`src/rtl/counter60_scan_driver_pkg.sv`:
```
// Shared constants for the mod-60 seconds counter and its display scan.
//   DIG_*     : active-low digit enable patterns ([0]=units, [1]=tens)
//   ONES_MAX  : last BCD value of the units digit
//   TENS_MAX  : last BCD value of the tens digit
//   presc_width(): register width needed to count 0..div-1
package counter60_scan_driver_pkg;

    localparam logic [1:0] DIG_UNITS = 2'b10;
    localparam logic [1:0] DIG_TENS  = 2'b01;
    localparam logic [1:0] DIG_OFF   = 2'b11;

    localparam logic [3:0] ONES_MAX = 4'd9;
    localparam logic [2:0] TENS_MAX = 3'd5;

    function automatic int presc_width(input int div);
        return (div <= 2) ? 1 : $clog2(div);
    endfunction

endpackage

```
`src/rtl/counter60_scan_driver_pulse_divider.sv`:
```
// pulse_divider: counts 0..DIV-1 while en is high and flags the terminal count.
//   clk    in  system clock, rising edge
//   rst_n  in  asynchronous active-low reset (count -> 0)
//   en     in  advance enable; low holds the count
//   clr    in  synchronous clear of the count (wins over en)
//   pulse  out high on the cycle whose rising edge wraps the count to 0
//              (combinational: en && count==DIV-1)
module pulse_divider
    import counter60_scan_driver_pkg::*;
#(
    parameter int DIV = 4
) (
    input  logic clk,
    input  logic rst_n,
    input  logic en,
    input  logic clr,
    output logic pulse
);

    localparam int             W    = presc_width(DIV);
    localparam logic [W-1:0]   LAST = W'(DIV - 1);

    logic [W-1:0] cnt;

    always_ff @(posedge clk or negedge rst_n) begin
        if (!rst_n) begin
            cnt <= '0;
        end else if (clr) begin
            cnt <= '0;
        end else if (en) begin
            cnt <= (cnt == LAST) ? '0 : cnt + W'(1);
        end
    end

    assign pulse = en && (cnt == LAST);

endmodule

```
`src/rtl/counter60_scan_driver.sv`:
```
// counter60_scan_driver: mod-60 BCD seconds counter with a two-digit scan mux.
//   clk        in   system clock, rising edge
//   rst_n      in   asynchronous active-low reset
//   en         in   count enable; low freezes the tick prescaler and the count
//   clr        in   synchronous clear of count and tick prescaler (beats a tick)
//   ones       out  BCD units digit 0..9
//   tens       out  BCD tens digit 0..5
//   carry      out  one-cycle pulse on the tick that wraps 59 -> 00
//   hex_out    out  digit value for the seven-segment decoder
//   digit_sel  out  active-low digit enables, [0]=units, [1]=tens
// The scan slot and both display outputs ignore en/clr; hex_out/digit_sel are
// registered one cycle behind the slot and count registers they are built from.
module counter60_scan_driver
    import counter60_scan_driver_pkg::*;
#(
    parameter int TICK_DIV = 50_000_000,
    parameter int SCAN_DIV = 50_000,
    parameter bit LZ_BLANK = 1'b0
) (
    input  logic       clk,
    input  logic       rst_n,
    input  logic       en,
    input  logic       clr,
    output logic [3:0] ones,
    output logic [2:0] tens,
    output logic       carry,
    output logic [3:0] hex_out,
    output logic [1:0] digit_sel
);

    logic       tick;
    logic       scan_pulse;
    logic       slot;
    logic [3:0] hex_d;
    logic [1:0] sel_d;

    pulse_divider #(.DIV(TICK_DIV)) u_tick_div (
        .clk   (clk),
        .rst_n (rst_n),
        .en    (en),
        .clr   (clr),
        .pulse (tick)
    );

    pulse_divider #(.DIV(SCAN_DIV)) u_scan_div (
        .clk   (clk),
        .rst_n (rst_n),
        .en    (1'b1),
        .clr   (1'b0),
        .pulse (scan_pulse)
    );

    // BCD count; clr is checked first so a coincident tick is discarded.
    always_ff @(posedge clk or negedge rst_n) begin
        if (!rst_n) begin
            ones  <= '0;
            tens  <= '0;
            carry <= 1'b0;
        end else if (clr) begin
            ones  <= '0;
            tens  <= '0;
            carry <= 1'b0;
        end else if (tick) begin
            carry <= (ones == ONES_MAX) && (tens == TENS_MAX);
            if (ones == ONES_MAX) begin
                ones <= '0;
                tens <= (tens == TENS_MAX) ? '0 : tens + 3'd1;
            end else begin
                ones <= ones + 4'd1;
            end
        end else begin
            carry <= 1'b0;
        end
    end

    // Slot 0 shows units, slot 1 shows tens.
    always_ff @(posedge clk or negedge rst_n) begin
        if (!rst_n) begin
            slot <= 1'b0;
        end else if (scan_pulse) begin
            slot <= ~slot;
        end
    end

    always_comb begin
        hex_d = ones;
        sel_d = DIG_UNITS;
        if (slot) begin
            hex_d = {1'b0, tens};
            sel_d = (LZ_BLANK && (tens == 3'd0)) ? DIG_OFF : DIG_TENS;
        end
    end

    always_ff @(posedge clk or negedge rst_n) begin
        if (!rst_n) begin
            hex_out   <= 4'h0;
            digit_sel <= DIG_UNITS;
        end else begin
            hex_out   <= hex_d;
            digit_sel <= sel_d;
        end
    end

endmodule

```
`config.mk`:
```
export PLATFORM = asap7
export DESIGN_NAME = counter60_scan_driver
export DESIGN_NICKNAME = d
export VERILOG_FILES = /design/src/rtl/counter60_scan_driver_pkg.sv /design/src/rtl/counter60_scan_driver_pulse_divider.sv /design/src/rtl/counter60_scan_driver.sv
export SDC_FILE = /design/constraint.sdc
export NUM_CORES = 1
export LEC_CHECK = 0
export BUFFER_PORTS_ARGS = -buffer_cell BUFx2_ASAP7_75t_R
export CELL_PAD_IN_SITES_DETAIL_PLACEMENT = 1
export CELL_PAD_IN_SITES_GLOBAL_PLACEMENT = 1
export CORE_MARGIN = 1
export CORE_UTILIZATION = 45
export CORNER = BC
export DETAILED_ROUTE_END_ITERATION = 12
export PLACE_DENSITY_LB_ADDON = 0.1
export SYNTH_ARGS = -nofsm -noshare
export SYNTH_HDL_FRONTEND = slang
export SYNTH_HIERARCHICAL = 1
export SYNTH_MINIMUM_KEEP_SIZE = 0
export SYNTH_SLANG_ARGS = --single-unit
export TNS_END_PERCENT = 20
```
`constraint.sdc`:
```
# times in ps, capacitances in fF
create_clock -name clk -period 220 [get_ports clk]
set_input_delay 11 -clock clk [delete_from_list [all_inputs] [get_ports clk]]
set_output_delay 11 -clock clk [all_outputs]
set_load 0.5 [all_outputs]
```
* After elaboration in Yosys (flattened, before gate mapping) *
Cells that the tools add are included.

cells by class
  $add $sub $neg = 4
  multiply operators = 0
  divide/modulo/power cells = 0
  $lt $le $gt $ge = 0
  eq/ne operators = 4
  shift operators = 0
  multiplexer cells = 15
  bitwise logic cells = 1
  reduce and logical (&&, ||, !) cells = 6

operators with widths
  kind                                           count
  two-way mux 26 bit                             3
  adder 26 x 1 -> 26 bit, second input constant  1
  equality test 26 bit, second input constant    1
  adder 16 x 1 -> 16 bit, second input constant  1
  equality test 16 bit, second input constant    1
  two-way mux 16 bit                             1
  two-way mux 4 bit                              4
  two-way mux 3 bit                              4
  nonzero test 2 bit                             3
  adder 4 x 1 -> 4 bit, second input constant    1
  equality test 4 bit, second input constant     1
  adder 3 x 1 -> 3 bit, second input constant    1
  equality test 3 bit, second input constant     1
  logical AND 1 bit                              2
  two-way mux 1 bit                              2
  two-way mux 2 bit                              1
  AND reduction 2 bit                            1
  inverter 1 bit                                 1

storage, ports and cells
  flip-flop bits (word level) = 57
  latch bits = 0
  memory bits (writable) = 0
  bits in read-only memories = 0
  bits of input ports = 4
  output and inout port bits = 14
  logic and storage cells = 38
  memories kept = 0

* Depth between registers and ports, before layout *
Gate-level depths: netlist of run 1.

  word-level depth = 5
  gate-level depth with buffers = 8
  mapped depth without buffers = 7

* Hierarchy *
The synthesis of run 1 kept the hierarchy.

modules (own cells, without submodules)
  module                       instances  cells each  area each (um^2)  sequential area each (um^2)
  pulse_divider at u_tick_div  1          134         20.762            9.856
  pulse_divider at u_scan_div  1          86          13.122            6.065
  counter60_scan_driver        1          73          10.556            5.686

* Worst setup path after synthesis of run 1 *
Ideal clock, no wire load.

  kind = reg2reg
  start point = register u_tick_div.cnt[9]
  end point = register tens[1]
  library setup time = 14.7 ps
  arrival time = 221.7 ps
  data required time = 205.3 ps
  path slack = -16.4 ps
  cell stages (with the launch flop) = 8
  buffers on the path = 1
  clock period less this slack = 236.4 ps
  path through = DFFASRHQNx1 -> AND4x1 -> AND5x1 -> AND4x2 -> BUFx2 -> AND4x2 -> AND3x1 -> OA21x2

on the way
  longest elaborated chain between the ends = 4

ends and longest elaborated chain
  what                           RTL line                                   source
  from (decl)                    counter60_scan_driver_pulse_divider.sv:23  logic [W-1:0] cnt;
  from (signal assigned)         counter60_scan_driver_pulse_divider.sv:31  cnt <= (cnt == LAST) ? '0 : cnt + W'(1);
  equality test 26 bit           counter60_scan_driver_pulse_divider.sv:35  assign pulse = en && (cnt == LAST);
  logical AND 1 bit              counter60_scan_driver_pulse_divider.sv:35
  net tick                       counter60_scan_driver.sv:31                logic tick;
  nonzero test 2 bit (no line)   -
  AND reduction 2 bit (no line)  -
  to (signal assigned)           counter60_scan_driver.sv:67                tens <= (tens == TENS_MAX) ? '0 : tens + 3'd1;
  to (decl)                      counter60_scan_driver.sv:25                output logic [2:0] tens,

The timed path passes the listed nets, and every way through them passes these cells.
A chain may end at the register's enable or synchronous reset.

* Worst setup path after layout of run 1 *
  start point = register u_tick_div.cnt[10]
  end point = register ones[2]

on the way
  longest elaborated chain between the ends = 3

ends and longest elaborated chain
  what                          RTL line                                   source
  equality test 26 bit          counter60_scan_driver_pulse_divider.sv:35
  logical AND 1 bit             counter60_scan_driver_pulse_divider.sv:35
  net tick                      counter60_scan_driver.sv:31
  nonzero test 2 bit (no line)  -
  to (signal assigned)          counter60_scan_driver.sv:69                ones <= ones + 4'd1;
  to (decl)                     counter60_scan_driver.sv:24                output logic [3:0] ones,

The timed path passes the listed nets, and every way through them passes these cells.

==> results of run 1 <==
==> registers in the layout (all words and copies together), names as in the netlist <==
name,flops
carry,1
digit_sel,2
hex_out,4
ones,4
slot,1
tens,3
u_scan_div/cnt,16
u_tick_div/cnt,26
==> worst min-delay path by stage <==
stage	cells past startpoint	endpoint
after floorplan	0	digit_sel[1]
after global placement	1	u_tick_div/cnt[4]
after detailed placement	1	u_scan_div/cnt[1]
after CTS	4	u_scan_div/cnt[14]
after global routing	4	u_tick_div/cnt[11]
final	4	u_tick_div/cnt[0]
==> cell usage after synthesis (2+ instances only) <==
| cell type | n | area, sq um |
|---|---|---|
| BUFx3 | 2 | 0.1750 |
| TIEHIx1 | 3 | 0.1312 |
| BUFx2 | 6 | 0.4374 |
| AND2x4 | 4 | 0.5832 |
| OR5x1 | 11 | 1.283 |
| AND2x2 | 21 | 1.837 |
| AND3x1 | 21 | 1.837 |
| NOR2x1 | 15 | 1.312 |
| AND4x1 | 7 | 0.7144 |
| AND5x1 | 3 | 0.3499 |
| BUFx6f | 2 | 0.2916 |
| OR4x1 | 18 | 1.837 |
| XNOR2x1 | 2 | 0.3499 |
| DFFASRHQNx1 | 57 | 21.61 |
| XNOR2x2 | 7 | 1.123 |
| OR2x2 | 3 | 0.2624 |
| AO21x1 | 2 | 0.1750 |
| OA21x2 | 9 | 0.9185 |
| INVx1 | 29 | 1.268 |
| OA211x2 | 3 | 0.3499 |
| AND4x2 | 2 | 0.2333 |
| NAND2x1 | 14 | 1.225 |
| XOR2x2 | 16 | 2.566 |
| OR3x4 | 2 | 0.2624 |
| OR4x2 | 2 | 0.2333 |
| OR3x1 | 17 | 1.487 |
| INVx2 | 2 | 0.1166 |
| OAI21x1 | 10 | 1.166 |
==> area by class of cell <==
cell class,count,area (sq um),area share
Sequential cell,57,21.61,0.3909
Inverter,31,1.385,0.02506
Tie cell,63,2.756,0.04985
Timing Repair Buffer,65,5.409,0.09786
Clock buffer,14,1.545,0.02796
Clock inverter,1,0.07290,0.001319
Tap cell,72,2.100,0.03798
Multi-Input combinational cell,191,20.40,0.3690
==> critical path: stages (launching register included) <==
cell	delay (ps)
DFFASRHQNx1	48
AND4x1	24
AND5x1	29
AND4x2	33
BUFx6f	17
AND3x1	19
XNOR2x2	21
AND2x2	14
==> power by group through the flow <==
stage / clock, mW / sequential [mW] / combinational (mW)
global route: 0.322 / 0.221 / 0.0497
detailed placement: 0 / 0.229 / 0.0431
finish: 0.306 / 0.221 / 0.0462
CTS: 0.310 / 0.221 / 0.0458
floorplan: 0 / 0.230 / 0.0255
global placement: 0 / 0.229 / 0.0429
==> what timing repair did <==
action	CTS	global route
hold buffers	6	0
setup endpoints to repair	3	4
gates cloned	0	0
resized for setup	0	2
pin swaps	1	4
setup buffers	1	3
endpoints found under the hold margin	23	0
==> metal layers <==
layer	part of all wire	global-route usage
M7	0	0
M6	0	0
M5	0.027	0.02650
M4	0.065	0.01668
M3	0.51	0.1590
M2	0.40	0.1709
==> through the flow <==
stage | util | hold WS, ps | TNS, ps | instance area (sq um) | worst slack [ps]
final | 0.5754 | 3.617 | 0 | 55.27 | 3.040
after global routing | 0.5754 | 2.594 | -0.09759 | 55.27 | -0.09759
after CTS | 0.5718 | 3.605 | 0 | 54.92 | 0.1147
after detailed placement | 0.5495 | 22.46 | -9.734 | 52.78 | -4.895
after global placement | 0.5495 | 22.55 | -3.815 | 52.78 | -1.969
after floorplan | - | -14.79 | -28.49 | 47.09 | -8.685
==> kinds of logic after synthesis <==
family	synth area share
xor+xnor	0.09088
simple gates	0.3061
flops	0.4862
buf+inv	0.05151
compound gates	0.06135
other cells	0.003937
==> flow_summary_export.csv, run 1 <==
group,metric,value,unit
outcome,run_status,"complete, no violations",
sta,final.min_clock_period,217.0,ps
die,floorplan.die.height,11.94,um
final_layout,antenna-diode-count,0,
final_layout,area_growth,24.38,%
clock_tree,tritoncts_clock_tree,"done",
global_routing,globalRouteTotalUtil,0.07622,
final_layout,nFillCells,709,
placed_design,port-buffer-count,17,
sta,finalCritPeriodShare,0.9862,
setup_path,crit_required,252,ps
power_and_ir_drop,intPower,395.5,uW
placed_design,placed_cells_incl_taps,469,
sta,tightestPinTransition,68.49,ps
setup_path,regToRegSetupSlack,3,ps
power_and_ir_drop,relative_contribution_of_sequential_cells_to_total_power,0.386,
die,std_cell_rows,36,
route,routed_wl,806,um
clock_tree,ctsRootBufferMaster,"BUFx2",
route,routed-wl-m3,409,um
route,m4RoutedLength,52,um
sta,timing.final.hold_violations,0,
power_and_ir_drop,power.ir.vdd_worst,3.095,mV
setup_path,r2r.worst_path.cells,7,
die,die_x,11.94,um
yosys,postSynthAreaPerCell,0.1517,sq um
yosys,gate_count_post_synth,293,
final_layout,finalNetCount,422,
global_routing,grt_first_pass_wirelength,1378,um
power_and_ir_drop,finalPower,573.5,uW
route,ant_nets,0,
placed_design,place.detailed.hpwl,599.8,um
setup_path,critPathArrivalTime,249,ps
setup_path,worst_setup_path_startpoint,"u_tick_div/cnt[10]",
route,detail_route.drc_violations,0,
route,avg_vias_per_cell,6.083,
global_routing,grt_max_degree,19,
yosys,yosysSeqAreaShare,0.4862,
yosys,synth_flop_cell,"DFFASRHQNx1",
sta,slew_violations,0,
setup_path,timing.rr.end,"ones[2]",
route,drtPass1Iterations,4,
final_layout,final_common_cell,"TIEHIx1",
clock_tree,cts_made_buffers,9,
global_routing,grt_remaining_overflow,0,
setup_path,crit_path_max_fanout,6,
die,total_die_area,142.5,sq um
clock_tree,clockBufferDepth,2,
route,detailedRoute.firstIterationViolations,98,
die,initial_core_util,0.4627,
power_and_ir_drop,switching_share,0.3102,
power_and_ir_drop,p_comb_frac,0.080,
die,coreArea,96.05,sq um
setup_path,crit_path_start_kind,"flip-flop",
route,wirelength_m2,322,um
hold_path,min_delay_path_class,"in -> async",
sta,timing.final.setup_violations,0,
clock_tree,worstSkewPairLatency,45,ps
route,routed_wire_length_per_instance,1.632,um
yosys,postSynth.asyncResetShare,1.000,
sta,highest_clock_rate,4609,MHz
power_and_ir_drop,pwr-share-clk,0.533,
yosys,count_of_synthesis_stage_warnings_from_yosys,34,
final_layout,most-common-layout-cells,"TIEHIx1 (58), DFFASRHQNx1 (57), BUFx3 (41)",
yosys,number_of_flip_flops_and_latches_in_the_synthesized_netlist,57,
power_and_ir_drop,static_power_due_to_leakage,30.02,nW
die,ioPinCount,18,
yosys,mappedNetlistArea,44.44,sq um
route,detailroute.via_count,3005,
clock_tree,cts.clk_slew.worst_paths,23,ps
clock_tree,h_tree_lvls,3,
job,max-cap-violations,0,
setup_path,crit_end,"ones[2]",
power_and_ir_drop,powerDensity,10380,nW/um^2
sta,fin_skew,4.718,ps
global_routing,grt_pass1_vias,3032,
yosys,synth.distinct_cells,31,
sta,slew-limit-headroom,0.7860,
setup_path,setup.worst_path.end_class,"flip-flop",
power_and_ir_drop,power.switching,177.9,uW
placed_design,place_congestion,0.5434,
setup_path,timing_worst_setup_path_type,"reg -> reg",
final_layout,share_of_layout_cells_above_drive_strength_1,0.3649,
setup_path,launch_instance_of_the_worst_register_to_register_path,"u_tick_div/cnt[10]",
clock_tree,clock-sinks,57,
final_layout,post_layout_nonfiller_instances,494,
(Power assumes the default switching activity.)
==> run 2: changes to the inputs <==
- clock period: 220 -> 190 ps (I/O delays scaled with it)
==> run 2 against run 1 <==
The run now ends with setup timing unresolved. Hold slack gained 2.0 ps. Cell count grew 5.5%. Sequential power grew 16%. Largest power group unchanged.
==> flow_summary_export.csv, run 2 (same netlist as run 1, synthesis figures left out) <==
group,metric,value,unit
hold_path,min_delay_path_class,"in -> reg",
clock_tree,clock-sinks,57,
clock_tree,ctsRootBufferMaster,"BUFx2",
final_layout,largest_reg_flops,26,
die,initial_core_util,0.4627,
setup_path,timing.critical_path.cells,"AND4x1 -> AND5x1 -> AND4x2 -> BUFx6f -> AND3x1 -> XNOR2x2 -> AND2x2",
sta,timing.final.hold_violations,0,
die,coreArea,96.05,sq um
sta,fin_skew,4.560,ps
setup_path,timing.rr.end,"ones[2]",
final_layout,biggestRegsByFlops,"u_tick_div/cnt: 26 flops, u_scan_div/cnt: 16 flops",
final_layout,most-common-layout-cells,"BUFx3 (61), TIEHIx1 (58), DFFASRHQNx1 (57)",
die,total_die_area,142.5,sq um
power_and_ir_drop,power.ir.vdd_worst,4.426,mV
final_layout,finish.utilization,0.5988,
hold_path,holdPathStages,5,
route,ant_nets,0,
setup_path,critPathTopFamily,"simple AND/OR/NAND/NOR gates",
final_layout,antenna-diode-count,0,
setup_path,crit_path_max_fanout,6,
setup_path,launch_instance_of_the_worst_register_to_register_path,"u_tick_div/cnt[10]",
final_layout,multiInputGateArea,20.40,sq um
sta,timing.final.setup_violations,33,
clock_tree,h_tree_lvls,3,
final_layout,nFillCells,716,
route,detail_route.drc_violations,0,
sta,layout_setup_ws,-23.92,ps
route,routed_wire_length_per_instance,1.674,um
setup_path,critical_path.slowest_cell,"DFFASRHQNx1",
setup_path,r2r.worst_path.cells,7,
sta,slew-limit-headroom,0.7872,
placed_design,pre_cts_slack,-26.10,ps
outcome,run_status,"finished with violations",
outcome,violations,"setup timing",
setup_path,crit_required,225,ps
die,die_x,11.94,um
setup_path,worst_path_largest_cell_delay,49,ps
route,detailedRoute.firstIterationViolations,49,
final_layout,post_layout_nonfiller_instances,521,
sta,highest_clock_rate,4675,MHz
sta,rsz0062_at_grt,"yes",
route,routed_wl,872,um
setup_path,setup.worst_path.end_class,"flip-flop",
die,floorplan.die.height,11.94,um
setup_path,timing_worst_setup_path_type,"reg -> reg",
final_layout,final_common_cell,"BUFx3",
clock_tree,tritoncts_clock_tree,"done",
power_and_ir_drop,static_power_due_to_leakage,33.79,nW
route,detailroute.via_count,3158,
hold_path,hold_path_end,"u_tick_div/cnt[0]",
final_layout,ff_latch_area,21.61,sq um
job,max-cap-violations,0,
placed_design,place.detailed.hpwl,633,um
final_layout,area_growth,29.43,%
route,drtPass1Iterations,2,
sta,finalHoldWorstSlack,5.655,ps
sta,final.min_clock_period,213.9,ps
placed_design,port-buffer-count,17,
global_routing,grt_first_pass_wirelength,1471,um
final_layout,share_of_layout_cells_above_drive_strength_1,0.4031,
setup_path,critPathArrivalTime,248,ps
sta,finalCritPeriodShare,1.126,
final_layout,finish.instance_area,57.52,sq um
sta,slew_violations,0,
setup_path,regToRegSetupSlack,-24,ps
placed_design,placed_cells_incl_taps,488,
hold_path,holdCritStartpoint,"en",
placed_design,place_congestion,0.5357,
die,ioPinCount,18,
final_layout,top_register,"u_tick_div/cnt",
final_layout,finalNetCount,448,
die,std_cell_rows,36,
global_routing,grt_max_degree,30,
setup_path,crit_path_start_kind,"flip-flop",
clock_tree,clockBufferDepth,2,
global_routing,globalRouteTotalUtil,0.08155,
clock_tree,worstSkewPairLatency,46,ps
setup_path,cp.buffers_inverters,1,
clock_tree,cts_made_buffers,9,
power_and_ir_drop,powerDensity,10830,nW/um^2
sta,tightestPinTransition,68.11,ps
clock_tree,cts.clk_slew.worst_paths,26,ps
global_routing,grt_remaining_overflow,0,
placed_design,post_dp_cell_area,54.56,sq um
route,avg_vias_per_cell,6.061,
global_routing,grt_pass1_vias,3205,
==> run 2: per-layer routing <==
| layer | vias up | wire length, um | global-route usage |
|---|---|---|---|
| M4 | 18 | 50 | 0.02042 |
| M1 | 1241 | - | - |
| M6 | 0 | 0 | 0 |
| M5 | 0 | 23 | 0.02412 |
| M2 | 1789 | 356 | 0.1875 |
| M7 | - | 0 | 0 |
| M3 | 110 | 442 | 0.1673 |
==> run 2: tightest hold or removal path, stage by stage <==
cell     delay (ps)
BUFx2            10
BUFx2            15
INVx1            12
NAND2x1           7
AND3x1           11
==> run 2: timing repair <==
item | CTS | global route
endpoints found under the hold margin | 26 | 0
pin swaps | 39 | 15
gates resized for setup | 5 | 0
endpoints found under the setup margin | 35 | 35
hold buffers | 8 | 0
setup buffers | 8 | 1
==> run 2: how the worst max path moves through the flow <==
stage                                   from                  to  slack (ps)  depth (start not counted)
after floorplan            u_tick_div/cnt[9]             tens[1]         -39                          7
after global placement     u_tick_div/cnt[8]  u_tick_div/cnt[15]         -26                          6
after detailed placement   u_tick_div/cnt[8]  u_tick_div/cnt[15]         -26                          6
after CTS                 u_tick_div/cnt[10]             ones[2]         -24                          7
after global routing      u_tick_div/cnt[10]             ones[3]         -28                          7
final                     u_tick_div/cnt[10]             ones[2]         -24                          7
==> run 2: where the power goes <==
group | internal, mW | switching (mW)
logic | 0.0172 | 0.0400
registers | 0.254 | 0.00243
clock network | 0.118 | 0.192
total | 0.389 | 0.234
==> run 2: per-stage QoR <==
stage / setup TNS [ps] / power (mW)
2_1_floorplan: -468.9 / 0.2954
3_3_place_gp: -382.8 / 0.3168
3_5_place_dp: -408.0 / 0.3172
4_1_cts: -430.4 / 0.6271
5_1_grt: -602.3 / 0.6475
6_report: -467.5 / 0.6227
==> run 2: cell type report <==
class,instances,area share
Timing Repair Buffer,91,0.1371
Inverter,31,0.02408
Tie cell,63,0.04791
Clock buffer,10,0.01546
Clock inverter,6,0.008619
Tap cell,72,0.03650
Sequential cell,57,0.3757
Multi-Input combinational cell,191,0.3546
==> run 3: changes to the inputs <==
- CORE_UTILIZATION: 45 -> 47
- CTS_BUF_LIST: not set -> BUFx2_ASAP7_75t_R
==> run 3 against run 2 <==
The flow still finishes with violations (setup timing). Die area shrank 3.6%. Non-clock buffer count grew 1. Final area shrank 0.58%. First-iteration DRC count grew 73%. Wire length grew 0.57%. Largest cell class unchanged. Core utilization grew 2.7 points. Cell count shrank 0.38%. Total power shrank 11%. Fmax shrank 4.1%.
==> flow_summary_export.csv, run 3 (same netlist as run 1, synthesis figures left out) <==
group,metric,value,unit
sta,layout_setup_ws,-33.10,ps
setup_path,crit_path_start_kind,"flip-flop",
power_and_ir_drop,relative_contribution_of_sequential_cells_to_total_power,0.465,
power_and_ir_drop,power.switching,207.5,uW
global_routing,grt_remaining_overflow,0,
route,drtPass1Iterations,4,
route,routed_wl,877,um
setup_path,timing.critical_path.cells,"AND4x1 -> AND5x1 -> AND4x2 -> BUFx6f -> AND3x1 -> XNOR2x2 -> AND2x2",
sta,highest_clock_rate,4482,MHz
clock_tree,worstSkewPairLatency,44,ps
final_layout,antenna-diode-count,0,
power_and_ir_drop,finalPower,551.4,uW
sta,tightestPinTransition,68.00,ps
power_and_ir_drop,powerDensity,9642,nW/um^2
final_layout,final_common_cell,"BUFx3",
setup_path,launch_instance_of_the_worst_register_to_register_path,"u_tick_div/cnt[7]",
route,wirelength_m2,362,um
route,detail_route.drc_violations,0,
sta,timing.final.setup_violations,35,
clock_tree,ctsRootBufferMaster,"BUFx2",
final_layout,post_layout_nonfiller_instances,519,
job,max-cap-violations,0,
setup_path,r2r.worst_path.cells,7,
sta,final.min_clock_period,223.1,ps
clock_tree,h_tree_lvls,3,
sta,fin_skew,3.567,ps
hold_path,holdCritStartpoint,"clr",
outcome,run_status,"finished with violations",
final_layout,largest_reg_flops,26,
setup_path,critical_path.slowest_cell,"DFFASRHQNx1",
route,routed_wire_length_per_instance,1.690,um
setup_path,setup.worst_path.end_class,"flip-flop",
power_and_ir_drop,switching_share,0.3763,
setup_path,crit_path_max_fanout,5,
clock_tree,clockBufferDepth,2,
final_layout,biggestRegsByFlops,"u_tick_div/cnt: 26 flops, u_scan_div/cnt: 16 flops",
global_routing,globalRouteTotalUtil,0.08487,
die,floorplan.die.height,11.72,um
outcome,violations,"setup timing",
setup_path,crit_required,221,ps
setup_path,cp.buffers_inverters,1,
final_layout,area_growth,28.67,%
setup_path,critical_path_depth,7,
final_layout,top_register,"u_tick_div/cnt",
hold_path,hold_path_end,"u_tick_div/cnt[11]",
sta,rsz0062_at_grt,"yes",
hold_path,min_delay_path_class,"in -> reg",
die,total_die_area,137.4,sq um
setup_path,timing.rr.end,"ones[2]",
setup_path,critPathTopFamily,"simple AND/OR/NAND/NOR gates",
die,coreArea,91.34,sq um
power_and_ir_drop,power.ir.vdd_worst,4.463,mV
die,std_cell_rows,35,
placed_design,placed_cells_incl_taps,488,
sta,slew_violations,0,
route,m4RoutedLength,63,um
placed_design,place_congestion,0.5707,
final_layout,nFillCells,691,
final_layout,share_of_layout_cells_above_drive_strength_1,0.4031,
power_and_ir_drop,p_comb_frac,0.104,
route,avg_vias_per_cell,6.283,
die,die_x,11.72,um
setup_path,timing_worst_setup_path_type,"reg -> reg",
route,ant_nets,0,
placed_design,port-buffer-count,17,
final_layout,most-common-layout-cells,"BUFx3 (63), TIEHIx1 (58), DFFASRHQNx1 (57)",
sta,timing.final.hold_violations,0,
route,routed-wl-m3,433,um
power_and_ir_drop,pwr-share-clk,0.431,
clock_tree,cts_made_buffers,9,
global_routing,grt_first_pass_wirelength,1524,um
final_layout,finalNetCount,449,
sta,slew-limit-headroom,0.7875,
global_routing,grt_pass1_vias,3253,
die,ioPinCount,18,
placed_design,place.detailed.hpwl,661.1,um
clock_tree,clock-sinks,57,
die,initial_core_util,0.4865,
sta,finalCritPeriodShare,1.174,
global_routing,grt_max_degree,31,
clock_tree,cts.clk_slew.worst_paths,22,ps
power_and_ir_drop,static_power_due_to_leakage,33.50,nW
route,detailroute.via_count,3261,
setup_path,regToRegSetupSlack,-33,ps
clock_tree,tritoncts_clock_tree,"done",
power_and_ir_drop,intPower,343.8,uW
hold_path,holdPathStages,4,
route,detailedRoute.firstIterationViolations,85,
setup_path,critPathArrivalTime,254,ps
setup_path,worst_path_largest_cell_delay,55,ps
sta,finalHoldWorstSlack,4.693,ps
run 3: metrics by stage:
| stage | setup slack (ps) | cell area, sq um | utilization | setup TNS [ps] |
|---|---|---|---|---|
| after floorplan | -38.68 | 47.09 | - | -468.9 |
| after global placement | -28.14 | 54.73 | 0.5992 | -519.2 |
| after detailed placement | -31.63 | 54.73 | 0.5992 | -606.4 |
| after CTS | -30.36 | 57.08 | 0.6249 | -596.2 |
| after global routing | -34.78 | 57.18 | 0.6260 | -767.9 |
| final | -33.10 | 57.18 | 0.6260 | -671.1 |
run 3: routing by layer:
layer	vias up	global-route usage	part of all wire
M1	1242	-	-
M2	1865	0.2072	0.41
M3	137	0.1676	0.49
M4	17	0.01675	0.072
M5	0	0.02404	0.021
M6	0	0	0
M7	-	0	0
run 3: what timing repair did:
item	4_1_cts	5_1_grt
pin swaps	32	7
gates resized for setup	3	1
setup buffers	8	1
endpoints found under the setup margin	35	38
hold endpoints to repair	24	0
gates cloned	0	0
hold buffers	7	0
run 3: worst max path at each step:
stage	startpoint	to	slack (ps)
after global routing	u_tick_div/cnt[7]	ones[2]	-35
after detailed placement	u_tick_div/cnt[10]	tens[1]	-32
final	u_tick_div/cnt[7]	ones[2]	-33
after floorplan	u_tick_div/cnt[9]	tens[1]	-39
after global placement	u_tick_div/cnt[10]	tens[1]	-28
after CTS	u_tick_div/cnt[7]	ones[2]	-30
run 3: layout make-up:
cell class	instances	area [sq um]	area share
Tap cell	70	2.041	0.03570
Multi-Input combinational cell	191	20.40	0.3567
Clock inverter	6	0.3499	0.006119
Sequential cell	57	21.61	0.3779
Inverter	31	1.385	0.02422
Clock buffer	9	0.6561	0.01147
Timing Repair Buffer	92	7.990	0.1397
Tie cell	63	2.756	0.04819
run 3: tightest hold or removal path: cells and delay by family:
family	cells	cell delay (ps)
AND/OR/NAND/NOR	1	10
buffers and inverters	3	42
run 3: power groups by stage:
stage / logic (mW) / registers [mW] / clock network [mW]
detailed placement: 0.0532 / 0.265 / 0
finish: 0.0571 / 0.256 / 0.238
CTS: 0.0564 / 0.256 / 0.242
global route: 0.0612 / 0.256 / 0.257
global placement: 0.0526 / 0.265 / 0
floorplan: 0.0295 / 0.266 / 0
